===== config.mk =====
export PLATFORM = asap7
export DESIGN_NAME = alu_operand_seq
export DESIGN_NICKNAME = d
export VERILOG_FILES = /design/src/rtl/alu_operand_seq_pkg.sv /design/src/rtl/alu_operand_seq_flag_gen.sv /design/src/rtl/alu_operand_seq.sv
export SDC_FILE = /design/constraint.sdc
export NUM_CORES = 1
export LEC_CHECK = 0
export BUFFER_PORTS_ARGS = -buffer_cell BUFx2_ASAP7_75t_R
export CORE_ASPECT_RATIO = 0.75
export CORE_MARGIN = 1.2
export CORE_UTILIZATION = 51
export CORNER = BC
export CTS_CLUSTER_SIZE = 30
export DETAILED_ROUTE_END_ITERATION = 16
export PLACE_DENSITY = 0.79
export RECOVER_POWER = 50
export SKIP_CTS_REPAIR_TIMING = 1
export SLEW_MARGIN = 30
export SYNTH_ARGS = -nofsm -noshare
export SYNTH_HDL_FRONTEND = slang
export SYNTH_SLANG_ARGS = --single-unit

===== constraint.sdc =====
# times in ps, capacitances in fF
create_clock -name clk -period 200 [get_ports clk]
set_input_delay 30 -clock clk [delete_from_list [all_inputs] [get_ports clk]]
set_output_delay 30 -clock clk [all_outputs]
set_load 0.5 [all_outputs]

===== src/rtl/alu_operand_seq_pkg.sv =====
// Shared opcode constants, FSM state encoding and flag bit positions for the ALU operand sequencer.
package alu_operand_seq_pkg;

  localparam int unsigned OP_ABS = 0;
  localparam int unsigned OP_SHL = 1;
  localparam int unsigned OP_AND = 2;
  localparam int unsigned OP_OR  = 3;
  localparam int unsigned OP_XOR = 4;
  localparam int unsigned OP_NOT = 5;
  localparam int unsigned OP_ADD = 6;
  localparam int unsigned OP_SUB = 7;

  localparam int FLAG_OV    = 3;
  localparam int FLAG_SIGN  = 2;
  localparam int FLAG_CARRY = 1;
  localparam int FLAG_ZERO  = 0;

  typedef enum logic [1:0] {
    GET_A = 2'd0,
    GET_B = 2'd1,
    EXEC  = 2'd2,
    HOLD  = 2'd3
  } state_e;

  // Ops that need a second operand word before executing.
  function automatic logic op_is_binary(input int unsigned op);
    return (op == OP_AND) || (op == OP_OR) || (op == OP_XOR) ||
           (op == OP_ADD) || (op == OP_SUB);
  endfunction

  function automatic logic op_is_arith(input int unsigned op);
    return (op == OP_ADD) || (op == OP_SUB);
  endfunction

endpackage


===== src/rtl/alu_operand_seq_flag_gen.sv =====
// Combinational status-flag generation from the ALU result and the registered operands.
module alu_flag_gen
  import alu_operand_seq_pkg::*;
#(
  parameter int WIDTH = 12,
  parameter int OPW   = 3
) (
  input  logic [OPW-1:0]   op,
  input  logic [WIDTH-1:0] a,
  input  logic [1:0]       b_msbs,
  input  logic [WIDTH-1:0] z,
  input  logic             carry,
  input  logic             ov,
  output logic [3:0]       flags
);

  localparam logic [WIDTH-1:0] MOST_NEG = {1'b1, {(WIDTH-1){1'b0}}};

  always_comb begin
    flags             = '0;
    flags[FLAG_ZERO]  = (z == '0);
    flags[FLAG_SIGN]  = z[WIDTH-1];
    if (op_is_arith(int'(op))) begin
      flags[FLAG_CARRY] = carry;
      flags[FLAG_OV]    = ov;
    end else if (int'(op) == OP_ABS) begin
      // |most negative| is not representable.
      flags[FLAG_OV]    = (a == MOST_NEG);
    end else if (int'(op) == OP_SHL) begin
      flags[FLAG_OV]    = b_msbs[1] ^ b_msbs[0];
    end
  end

endmodule


===== src/rtl/alu_operand_seq.sv =====
// Collects one or two operand words, presents them to an external ALU, then captures and holds the result.
// Optional build macro ALU_SEQ_STICKY_OV_EN adds sticky_clr / sticky_ov (sticky overflow indicator).
module alu_operand_seq
  import alu_operand_seq_pkg::*;
#(
  parameter int WIDTH = 12,
  parameter int OPW   = 3
) (
  input  logic             clk,
  input  logic             rst,
  input  logic             in_valid,
  output logic             in_ready,
  input  logic [WIDTH-1:0] in_data,
  input  logic [OPW-1:0]   in_op,
  output logic [WIDTH-1:0] alu_a,
  output logic [WIDTH-1:0] alu_b,
  output logic [OPW-1:0]   alu_op,
  input  logic [WIDTH-1:0] alu_z,
  input  logic             alu_carry,
  input  logic             alu_ov,
  output logic             out_valid,
  input  logic             out_ready,
  output logic [WIDTH-1:0] out_z,
  output logic [3:0]       out_flags
`ifdef ALU_SEQ_STICKY_OV_EN
  ,
  input  logic             sticky_clr,
  output logic             sticky_ov
`endif
);

  // Handshakes: a word transfers on a rising edge where in_valid && in_ready;
  // a result transfers on a rising edge where out_valid && out_ready.
  state_e           state_q, state_d;
  logic [WIDTH-1:0] alu_a_q, alu_a_d;
  logic [WIDTH-1:0] alu_b_q, alu_b_d;
  logic [OPW-1:0]   alu_op_q, alu_op_d;
  logic [WIDTH-1:0] out_z_q, out_z_d;
  logic [3:0]       out_flags_q, out_flags_d;
  logic [3:0]       flags;

  alu_flag_gen #(.WIDTH(WIDTH), .OPW(OPW)) u_flag_gen (
    .op     (alu_op_q),
    .a      (alu_a_q),
    .b_msbs (alu_b_q[WIDTH-1 -: 2]),
    .z      (alu_z),
    .carry  (alu_carry),
    .ov     (alu_ov),
    .flags  (flags)
  );

  always_comb begin
    state_d     = state_q;
    alu_a_d     = alu_a_q;
    alu_b_d     = alu_b_q;
    alu_op_d    = alu_op_q;
    out_z_d     = out_z_q;
    out_flags_d = out_flags_q;
    in_ready    = (state_q == GET_A) || (state_q == GET_B);
    out_valid   = (state_q == HOLD);
    case (state_q)
      GET_A: begin
        if (in_valid) begin
          alu_op_d = in_op;
          if (op_is_binary(int'(in_op))) begin
            alu_a_d = in_data;
            state_d = GET_B;
          end else if (int'(in_op) == OP_SHL) begin
            alu_a_d = '0;
            alu_b_d = in_data;
            state_d = EXEC;
          end else begin
            alu_a_d = in_data;
            alu_b_d = '0;
            state_d = EXEC;
          end
        end
      end
      GET_B: begin
        if (in_valid) begin
          alu_b_d = in_data;
          state_d = EXEC;
        end
      end
      EXEC: begin
        out_z_d     = alu_z;
        out_flags_d = flags;
        state_d     = HOLD;
      end
      HOLD: begin
        if (out_ready) state_d = GET_A;
      end
      default: state_d = GET_A;
    endcase
  end

  always_ff @(posedge clk) begin
    if (rst) begin
      state_q     <= GET_A;
      alu_a_q     <= '0;
      alu_b_q     <= '0;
      alu_op_q    <= '0;
      out_z_q     <= '0;
      out_flags_q <= '0;
    end else begin
      state_q     <= state_d;
      alu_a_q     <= alu_a_d;
      alu_b_q     <= alu_b_d;
      alu_op_q    <= alu_op_d;
      out_z_q     <= out_z_d;
      out_flags_q <= out_flags_d;
    end
  end

  assign alu_a     = alu_a_q;
  assign alu_b     = alu_b_q;
  assign alu_op    = alu_op_q;
  assign out_z     = out_z_q;
  assign out_flags = out_flags_q;

`ifdef ALU_SEQ_STICKY_OV_EN
  logic sticky_q, sticky_d;

  // Setting in EXEC wins over a simultaneous clear.
  always_comb begin
    sticky_d = sticky_q & ~sticky_clr;
    if ((state_q == EXEC) && flags[FLAG_OV]) sticky_d = 1'b1;
  end

  always_ff @(posedge clk) begin
    if (rst) sticky_q <= 1'b0;
    else     sticky_q <= sticky_d;
  end

  assign sticky_ov = sticky_q;
`endif

endmodule


After elaboration in Yosys (flattened, before gate mapping). Cells that the tools add are included.

Memory bits (read-only): 0. Memories kept: 0. Input port bits: 33. Bits in latches: 0. Logic and storage cells: 53. Register bits: 45. Bits in writable memories: 0. Output and inout port bits: 45.

Magnitude comparators: 0. Div/mod/pow operators: 0. Bitwise logic cells: 1. Shifts and indexed selects: 0. $add $sub $neg: 0. Reductions and logical operators: 13. $mul: 0. Eq/ne operators: 17. Muxes and demuxes: 16.

Operators by type and width (count): $mux W12 (6); $pmux W12 S2 (1); $eq A3 B3 Y1 const B (5); $eq A12 B12 Y1 const B (1); $logic_not A12 Y1 (1); $mux W2 (4); $pmux W2 S4 (1); $eq A3 B1 Y1 const B (2); $eq A3 B2 Y1 const B (2); $logic_or A1 B1 Y1 (6); $ne A2 B2 Y1 const B (3); $eq A2 B2 Y1 const B (2); $mux W1 (4); $reduce_and A4 Y1 (1); $logic_not A3 Y1 (1); $reduce_and A3 Y1 (1); $eq A2 B1 Y1 const B (1); $logic_not A2 Y1 (1); $ne A2 B1 Y1 const B (1); $reduce_and A2 Y1 (1); $reduce_bool A2 Y1 (1); $xor A1 B1 Y1 (1).

Depth between registers and ports, before layout. Gate-level depths: netlist (run 1).

Depth after elaboration: 8. Mapped depth: 7. Mapped depth without buffers: 5.

Modules after synthesis. From an unflattened synthesis (run 1), not the netlist that was laid out.

Cells, all modules: 242. Area total of the unflattened synthesis: 30.151 um^2.

By module, submodules not included: alu_operand_seq (cells each 224, instances 1, seq. area each 13.122 um^2, area each 28.402 um^2); alu_flag_gen (cells each 18, instances 1, seq. area each 0.000 um^2, area each 1.750 um^2).

Least setup slack after synthesis (run 1). Ideal clock, no wire load.

Kind: reg-to-reg. Start point: register alu_op_q[1] (netlist: alu_op[1]). End point: register out_flags_q[3] (netlist: out_flags[3]). Arrival: 153.6 ps. Path buffers: 0. Required time: 184.8 ps. Slack: 31.2 ps. Stages on the path, launching flop included: 6. Setup time: 15.2 ps. Clock period less this slack: 168.8 ps. Cells stage by stage: DFFHQNx1 AND4x1 AND5x1 AND5x1 OR3x1 OA211x2.

Longest elaborated chain between the ends: 4. Elaborated cells on any way between the ends: 8. Classes of those cells: 3 x eq/ne; 3 x mux; 2 x reduce/logical.

RTL lines: from (decl) (line alu_operand_seq.sv:37) `logic [OPW-1:0] alu_op_q, alu_op_d;`; from (signal assigned) (line alu_operand_seq.sv:109) `alu_op_q <= alu_op_d;`; $eq A3 B1 Y1 (line alu_operand_seq_flag_gen.sv:29) `end else if (int'(op) == OP_SHL) begin`; $mux W1 (line alu_operand_seq_flag_gen.sv:29); $mux W1 (line alu_operand_seq_flag_gen.sv:26) `end else if (int'(op) == OP_ABS) begin`; $mux W1 * (line alu_operand_seq_flag_gen.sv:23) `if (op_is_arith(int'(op))) begin`; to (signal assigned) (line alu_operand_seq.sv:111) `out_flags_q <= out_flags_d;`; to (decl) (line alu_operand_seq.sv:39) `logic [3:0] out_flags_q, out_flags_d;`.

Every way passes the cells marked *; elsewhere a longest branch is shown, timed or not. A chain may end at the register's enable or synchronous reset.

Final worst setup path (run 1).
Start point: register state_q[0]. End point: output port out_valid.

Longest elaborated chain between the ends: 1.

RTL lines: from (decl) (line alu_operand_seq.sv:34) `state_e state_q, state_d;`; from (signal assigned) (line alu_operand_seq.sv:106) `state_q <= state_d;`; $eq A2 B2 Y1 (line alu_operand_seq.sv:60) `out_valid = (state_q == HOLD);`; to (decl) (line alu_operand_seq.sv:21) `output logic out_valid,`.

No other way between the ends.

==> results of run 1 <==
layer usage:
metal  global-route usage [%]  vias up  share of wire (%)
M1                          -      957                  -
M2                       17.8     1192                 37
M3                       14.1      177                 43
M4                       3.45       58                 10
M5                       4.44        0                9.1
M6                          0        0                  0
M7                          0        -                  0
layout by cell type, fill, tap and decap left out, types with 2 or more instances in the layout:
| cell type | n |
|---|---|
| NOR2x1 | 14 |
| OR3x1 | 15 |
| BUFx3 | 5 |
| AO21x1 | 29 |
| BUFx2 | 83 |
| BUFx24 | 2 |
| AND5x1 | 2 |
| AND4x1 | 2 |
| OA211x2 | 16 |
| OR5x1 | 2 |
| AND3x1 | 2 |
| INVx1 | 60 |
| AOI21x1 | 13 |
| OA21x2 | 5 |
| AND2x2 | 16 |
| DFFHQNx1 | 44 |
| NAND2x1 | 14 |
critical path, delay by kind of cell, from the launching register on:
kind | cells | cell delay (ps)
flip-flops | 1 | 54
buffers and inverters | 2 | 45
AND/OR/NAND/NOR | 1 | 16
sequential cells by signal, indices dropped and copies added (netlist names):
register and count:
out_flags 4, alu_op 3, out_z 11, alu_a 12, alu_b 12, state_q 2
synthesized netlist by cell type, types with 2 or more instances:
cell,n,area share [%]
AND5x1,2,0.78
AO21x1,29,8.5
OR5x1,2,0.78
INVx1,60,8.8
BUFx3,3,0.88
AOI21x1,13,5.1
OA21x2,5,1.7
BUFx6f,2,0.97
NAND2x1,14,4.1
AND4x1,2,0.68
DFFHQNx1,44,43
AND2x2,16,4.7
NOR2x1,14,4.1
OR3x1,15,4.4
OA211x2,16,6.2
BUFx2,11,2.7
AND3x1,2,0.58
logic make-up after synthesis:
group                     after synthesis
AOI/OAI and AO/OA                      64
xor gates and xnor gates                1
buffers and inverters                  76
DFF                                    44
and+or+nand+nor                        70
worst paths after layout:
| path | start | cells past startpoint | end |
|---|---|---|---|
| hold / removal | alu_z[11] | 2 | out_flags[2]$_SDFFE_PP0P_ |
| hold reg to reg | out_flags[0]$_SDFFE_PP0P_ | 2 | out_flags[0]$_SDFFE_PP0P_ |
| setup / recovery | state_q[0]$_SDFFE_PP0P_ | 3 | out_valid |
| setup reg to reg | state_q[1]$_SDFFE_PP0P_ | 5 | alu_b[1]$_SDFFE_PP0P_ |
power by group through the flow:
| stage | logic [uW] | registers (uW) | clock network (uW) |
|---|---|---|---|
| after detailed placement | 174 | 392 | 0 |
| after global placement | 173 | 391 | 0 |
| after CTS | 175 | 379 | 297 |
| after floorplan | 129 | 389 | 0 |
| final | 174 | 379 | 296 |
| after global routing | 184 | 381 | 307 |
metrics by stage:
step           instances  cell area (sq um)  utilization (%)
6_report             379               37.6             65.9
5_1_grt              379               37.6             65.9
4_1_cts              379               37.6             66.0
3_5_place_dp         371               36.3             63.6
3_3_place_gp         371               36.3             63.6
2_1_floorplan        255               29.9                -
area by class of cell:
type	instances	area (sq um)
flip-flops and latches	44	12.8
fillers	321	19.4
well taps	48	1.40
multi-input cells	135	13.1
clock buffers	8	1.36
inverters	60	2.62
repair buffers	84	6.27
==> results.json, run 1 <==
{
  "finalMaxSlewViolations": 0,
  "yosys.area_share.simple_pct": 21.3,
  "required_ps": 170,
  "worst_slack_ps": 13.9,
  "ys_seq_area_share_pct": 42.9,
  "final.min_clock_period_ps": 186,
  "setup.worst_path.end_class": "primary output",
  "crit_fanout": 14,
  "antenna_left": 0,
  "synth-async-reset-ratio_pct": 0,
  "combPwrFrac_pct": 20.5,
  "numCtsBuffers": 5,
  "max_cap_viol_count": 0,
  "cts.path.max_buffers": 2,
  "worst_path_largest_cell_delay_ps": 54,
  "synth-compound-area-share_pct": 22.0,
  "antenna_cells": 0,
  "worstSetupStartpointType": "flip-flop",
  "drive_above_1_share_pct": 39.6,
  "clk_pin_slew_ps": 34,
  "nNetsFinal": 363,
  "post_drt_wl_per_cell_microns": 1.76,
  "switching_power_uw": 216,
  "synth_nets": 288,
  "seqPwrFrac_pct": 44.6,
  "powerDensity_nw_per_um2": 22600,
  "skew_ps": 3.19,
  "rows": 24,
  "netSwitchingFraction_pct": 25.4,
  "grt_max_degree": 32,
  "setup_viol": 0,
  "remaining_drc_errors": 0,
  "synth-seq-cells": 44,
  "finalCritPeriodShare_pct": 93.1,
  "wl_m4_microns": 70,
  "path_cells": "BUFx3 > NOR2x1 > BUFx2",
  "routabilityCongestion": 0.610,
  "outcome": "finished clean",
  "preCtsSetupSlack_ps": 27.8,
  "max_slew_margin_pct": 81.6,
  "hold_viol_final": 0,
  "hp-class": "in -> reg",
  "die_w_microns": 11.2,
  "synth_comb_area_leader": "compound AO/OA/AOI/OAI gates",
  "p_int_uw": 634,
  "synth_cell_types": 22,
  "fin_setup_tns_ps": 0,
  "die_area_sq_um": 102,
  "worstSkewPairLatency_ps": 42,
  "wl_m2_microns": 250,
  "grt_usage_pct": 8.08,
  "synth_area_sq_um": 29.9,
  "grt_pass1_wl_mm": 1.04,
  "die_h_microns": 9.04,
  "globalRouteOverflowTotal": 0,
  "p_clk_share_pct": 34.8,
  "hold-worst-slack_ps": 5.47,
  "crit_type": "reg -> out",
  "synth-xor-area-share_pct": 0.536,
  "drt_iter0_drc": 74,
  "portBuffers": 77,
  "areaGrowthSynthToFinish_pct": 25.6,
  "core-area_sq_um": 57.0,
  "arrival_ps": 156,
  "ys.flop_type": "DFFHQNx1",
  "hpwlAfterDp_microns": 507,
  "syn_inst": 255,
  "rsz0062_at_grt": "false",
  "power_leakage_uw": 0.0233,
  "dr.pass1.iters": 6,
  "yosys.area_share.adder_pct": 0,
  "grt_pass1_vias": 2293,
  "drt-total-wl_microns": 667,
  "initial_core_util_pct": 52.5,
  "finalPower_uw": 849,
  "regToRegSetupSlack_ps": 17,
  "cts_tree": "built",
  "cp_slowest_cell": "DFFHQNx1",
  "fmax_mhz": 5370,
  "htreeDepth": 2,
  "clock-sinks": 44,
  "clockRootBuffer": "BUFx2",
  "io_pins": 78,
  "routed-wl-m3_microns": 285,
  "ys_warn_count": 1,
  "num_vias": 2384,
  "syn_avg_cell_area_sq_um": 0.117,
  "peakVddDrop_v": 0.00599,
  "viasPerCell": 6.29,
  "worstMarginPinSlew_ps": 59.0
}
(Power assumes the default switching activity.)
==> inputs of run 2 (changes only) <==
- clock period: 200 -> 190 ps (I/O delays scaled with it)
==> run 2 against run 1 <==
- final cell count increased by 0.53%
- largest cell class unchanged
- highest routed layer unchanged
- utilization down 0.89 points
- flip-flop and latch count did not move
- clock power down 39%
- sequential share of layout area up 0.51 points
- via count shrank 1.4%
- count of clock-buffer cells in the layout shrank 1
==> results.json, run 2 (synthesis gave the netlist of run 1 again) <==
{
  "outcome": "finished clean",
  "setup.worst_path.end_class": "primary output",
  "die_w_microns": 11.2,
  "nNetsFinal": 365,
  "cts_tree": "built",
  "max_cap_viol_count": 0,
  "grt_pass1_vias": 2203,
  "worst_slack_ps": 9.42,
  "finalCritPeriodShare_pct": 95.0,
  "crit_type": "reg -> out",
  "htreeDepth": 2,
  "routabilityCongestion": 0.594,
  "cp_slowest_cell": "DFFHQNx2",
  "dr.pass1.iters": 4,
  "path_cells": "BUFx3 > NOR2x1 > BUFx2",
  "arrival_ps": 152,
  "final-instance-count-excl-fill": 381,
  "power_leakage_uw": 0.0228,
  "hpwlAfterDp_microns": 504,
  "powerDensity_nw_per_um2": 20600,
  "multi_input_area_sq_um": 13.1,
  "place_inst": 373,
  "grt_usage_pct": 7.75,
  "remaining_drc_errors": 0,
  "die_area_sq_um": 102,
  "regArea_sq_um": 12.8,
  "grt_pass1_wl_microns": 993,
  "peakVddDrop_v": 0.00498,
  "antenna_cells": 0,
  "fillerInstances": 325,
  "clk_pin_slew_ps": 31,
  "final.min_clock_period_ps": 181,
  "post_drt_wl_per_cell_microns": 1.67,
  "io_pins": 78,
  "setup_viol": 0,
  "finalPower_uw": 765,
  "drt-total-wl_microns": 637,
  "skew_ps": 1.87,
  "preCtsSetupSlack_ps": 18.0,
  "hold_viol_final": 0,
  "fin_setup_tns_ps": 0,
  "worstSetupStartpointType": "flip-flop",
  "max_slew_margin_pct": 82.0,
  "fmax_mhz": 5540,
  "clockRootBuffer": "BUFx2",
  "core-area_sq_um": 57.0,
  "initial_core_util_pct": 52.5,
  "crit_fanout": 14,
  "drt_iter0_drc": 70,
  "clock-sinks": 44,
  "final_cell_mix": "84 x BUFx2, 60 x INVx1, 43 x DFFHQNx1",
  "portBuffers": 77,
  "finalMaxSlewViolations": 0,
  "numCtsBuffers": 5,
  "critPathBufInv": 2,
  "areaGrowthSynthToFinish_pct": 23.9,
  "grt_max_degree": 32,
  "antenna_left": 0,
  "worstSkewPairLatency_ps": 39,
  "rows": 24,
  "final_common_cell": "BUFx2",
  "viasPerCell": 6.17,
  "final_util_pct": 65.0,
  "globalRouteOverflowTotal": 0,
  "cts.path.max_buffers": 2,
  "num_vias": 2351,
  "rsz0062_at_grt": "false",
  "cp_top_family": "flip-flops",
  "hp-class": "in -> reg",
  "drive_above_1_share_pct": 40.2,
  "worstMarginPinSlew_ps": 57.7,
  "worst_path_largest_cell_delay_ps": 53,
  "die_h_microns": 9.04,
  "required_ps": 162
}
[run 2: cell count changes in the layout (fill, tap and decap cells not counted)]
cell / before / now
BUFx2: 83 / 84
BUFx24: 2 / 0
BUFx3: 5 / 6
BUFx4f: 1 / 2
DFFHQNx1: 44 / 43
DFFHQNx2: 0 / 1
INVx3: 0 / 1
[run 2: metal layers]
layer / routed length, microns / track usage, %
M2: 263 / 17.9
M3: 256 / 13.0
M4: 50 / 2.49
M5: 66 / 4.91
M6: 0 / 0
M7: 0 / 0
[run 2: area by class of cell]
type | instances | area share (%)
Multi-Input combinational cell | 135 | 35.4
Sequential cell | 44 | 34.6
Timing Repair Buffer | 86 | 17.3
Inverter | 60 | 7.08
Tap cell | 48 | 3.77
Clock buffer | 7 | 1.61
Clock inverter | 1 | 0.197
[run 2: power by group]
part	total [uW]	leakage, uW	switching, uW	internal [uW]
Combinational	186	0.0151	89.4	97.0
Sequential	398	0.00723	14.4	383
Clock	181	0.000440	117	64.0
[run 2: path summary, 6_finish.rpt]
path | startpoint | end | slack, ps | depth (start not counted)
worst min register to register | out_flags[0]$_SDFFE_PP0P_ | out_flags[0]$_SDFFE_PP0P_ | 50 | 2
worst min-delay path | alu_z[11] | out_flags[2]$_SDFFE_PP0P_ | 6 | 2
worst max-delay path | state_q[0]$_SDFFE_PP0P_ | out_valid | 9 | 3
worst max register to register | state_q[1]$_SDFFE_PP0P_ | alu_b[4]$_SDFFE_PP0P_ | 18 | 5
[run 2: stage by stage]
| step | hold WS [ps] | instance area, sq um |
|---|---|---|
| floorplan | 35.2 | 29.9 |
| global placement | 47.7 | 36.4 |
| detailed placement | 48.6 | 36.4 |
| CTS | 4.14 | 37.1 |
| global route | 3.03 | 37.1 |
| finish | 5.51 | 37.1 |
[run 2: worst reg2reg max path, stage by stage (launching register included)]
cell      delay [ps]
DFFHQNx1          47
INVx1             12
BUFx2             28
OA21x2            37
OR3x1             28
AOI21x1           10
==> inputs of run 3 (changes only) <==
- GPL_TIMING_DRIVEN: unset -> 0
- SLEW_MARGIN: 30 -> unset
==> run 3 against run 2 <==
- total power increased by 7.4%
- clock power is 29% higher
- clock skew up 0.67 ps
- critical path type is now reg -> reg
- first-iteration DRC count down 47%
- combinational power up 3%
- maximum frequency up 2.9%
- global-route usage barely moved
- largest power group unchanged
- final cell count rose by 1.8%
- die area unchanged
- routed wire length up 0.31%
==> results.json, run 3 (synthesis gave the netlist of run 1 again) <==
{
  "outcome": "finished clean",
  "worstSkewPairLatency_ps": 39,
  "grt_usage_pct": 7.75,
  "fmax_mhz": 5700,
  "numCtsBuffers": 5,
  "fillerInstances": 350,
  "final_util_pct": 66.4,
  "clk_pin_slew_ps": 27,
  "clock-sinks": 44,
  "areaGrowthSynthToFinish_pct": 26.6,
  "design_area_sq_um": 37.9,
  "die_area_sq_um": 102,
  "final.min_clock_period_ps": 175,
  "htreeDepth": 2,
  "setup_viol": 0,
  "peakVddDrop_v": 0.00450,
  "hold-worst-slack_ps": 4.48,
  "regToRegStartpoint": "state_q[1]$_SDFFE_PP0P_",
  "placed_cell_area_sq_um": 36.9,
  "die_h_microns": 9.04,
  "final_cell_mix": "93 x BUFx2, 60 x INVx1, 44 x DFFHQNx1",
  "dr.pass1.iters": 3,
  "grt_max_degree": 14,
  "multi_input_area_sq_um": 13.1,
  "min_from": "out_ready",
  "regToRegSetupSlack_ps": 15,
  "max_slew_margin_pct": 85.5,
  "drive_above_1_share_pct": 41.2,
  "finalPower_uw": 822,
  "die_w_microns": 11.2,
  "drt_iter0_drc": 37,
  "max_cap_viol_count": 0,
  "rsz0062_at_grt": "false",
  "hp-class": "in -> reg",
  "min_to": "state_q[0]$_SDFFE_PP0P_",
  "clockRootBuffer": "BUFx2",
  "initial_core_util_pct": 52.5,
  "remaining_drc_errors": 0,
  "r2r-end": "out_flags[0]$_SDFFE_PP0P_",
  "rows": 24,
  "finalMaxSlewViolations": 0,
  "grt_pass1_vias": 2242,
  "crit_type": "reg -> reg",
  "num_vias": 2363,
  "io_pins": 78,
  "arrival_ps": 209,
  "post_drt_wl_per_cell_microns": 1.65,
  "grt_pass1_wl_microns": 980,
  "hpwlAfterDp_microns": 517,
  "powerDensity_nw_per_um2": 21700,
  "regArea_sq_um": 12.8,
  "cts.path.max_buffers": 2,
  "hold_depth": 3,
  "skew_ps": 2.54,
  "viasPerCell": 6.09,
  "globalRouteOverflowTotal": 0,
  "core-area_sq_um": 57.0,
  "required_ps": 224,
  "portBuffers": 76,
  "hold_viol_final": 0,
  "routabilityCongestion": 0.598,
  "worstSetupStartpointType": "flip-flop",
  "antenna_cells": 0,
  "worstMarginPinSlew_ps": 46.4,
  "finalCritPeriodShare_pct": 92.3,
  "cts_tree": "built",
  "nNetsFinal": 372,
  "final_common_cell": "BUFx2",
  "drt-total-wl_microns": 639,
  "crit_fanout": 7,
  "fin_setup_tns_ps": 0,
  "power_leakage_uw": 0.0233,
  "reg2reg_depth": 5,
  "antenna_left": 0,
  "setup.worst_path.end_class": "flip-flop"
}
==> run 3: critical path, stage by stage, from the launching register on <==
cell,delay (ps)
DFFHQNx1,54
INVx1,27
NAND2x1,23
OR5x1,38
OAI22x1,12
AND2x2,16
==> run 3: worst max-delay path by stage <==
| stage | start | to | cells past startpoint |
|---|---|---|---|
| floorplan | alu_op[1]$_SDFFE_PP0P_ | out_flags[3]$_SDFFE_PP0P_ | 5 |
| global placement | state_q[1]$_SDFFE_PP0P_ | out_flags[0]$_SDFFE_PP0P_ | 5 |
| detailed placement | state_q[1]$_SDFFE_PP0P_ | out_flags[0]$_SDFFE_PP0P_ | 5 |
| CTS | state_q[1]$_SDFFE_PP0P_ | out_flags[0]$_SDFFE_PP0P_ | 5 |
| global route | state_q[1]$_SDFFE_PP0P_ | out_flags[0]$_SDFFE_PP0P_ | 5 |
| finish | state_q[1]$_SDFFE_PP0P_ | out_flags[0]$_SDFFE_PP0P_ | 5 |
==> run 3: area by class of cell <==
cell class | count | area share [%]
multi-input combinational | 135 | 34.6
buffer | 16 | 3.58
clock buffer | 8 | 2.50
inverter | 60 | 6.93
timing repair buffer | 77 | 14.8
sequential | 44 | 33.9
tap | 48 | 3.69
==> run 3: layer usage <==
metal  GRT usage [%]  vias to the layer above  routed length [microns]
M3              12.7                      166                      247
M7                 0                        -                        0
M6                 0                        0                        0
M1                 -                      975                        -
M5              4.65                        0                       62
M2              17.9                     1158                      265
M4              3.09                       64                       63
==> run 3: power by group <==
part           leakage [uW]  switching (uW)  total, uW  internal [uW]
Sequential          0.00719            14.5        397            383
Combinational        0.0154            89.9        191            101
Clock              0.000761             113        233            120
==> run 3: per-stage QoR <==
step	cells	setup slack [ps]
floorplan	255	21.2
global placement	379	12.3
detailed placement	379	12.2
CTS	387	14.4
global route	388	6.51
finish	388	14.5
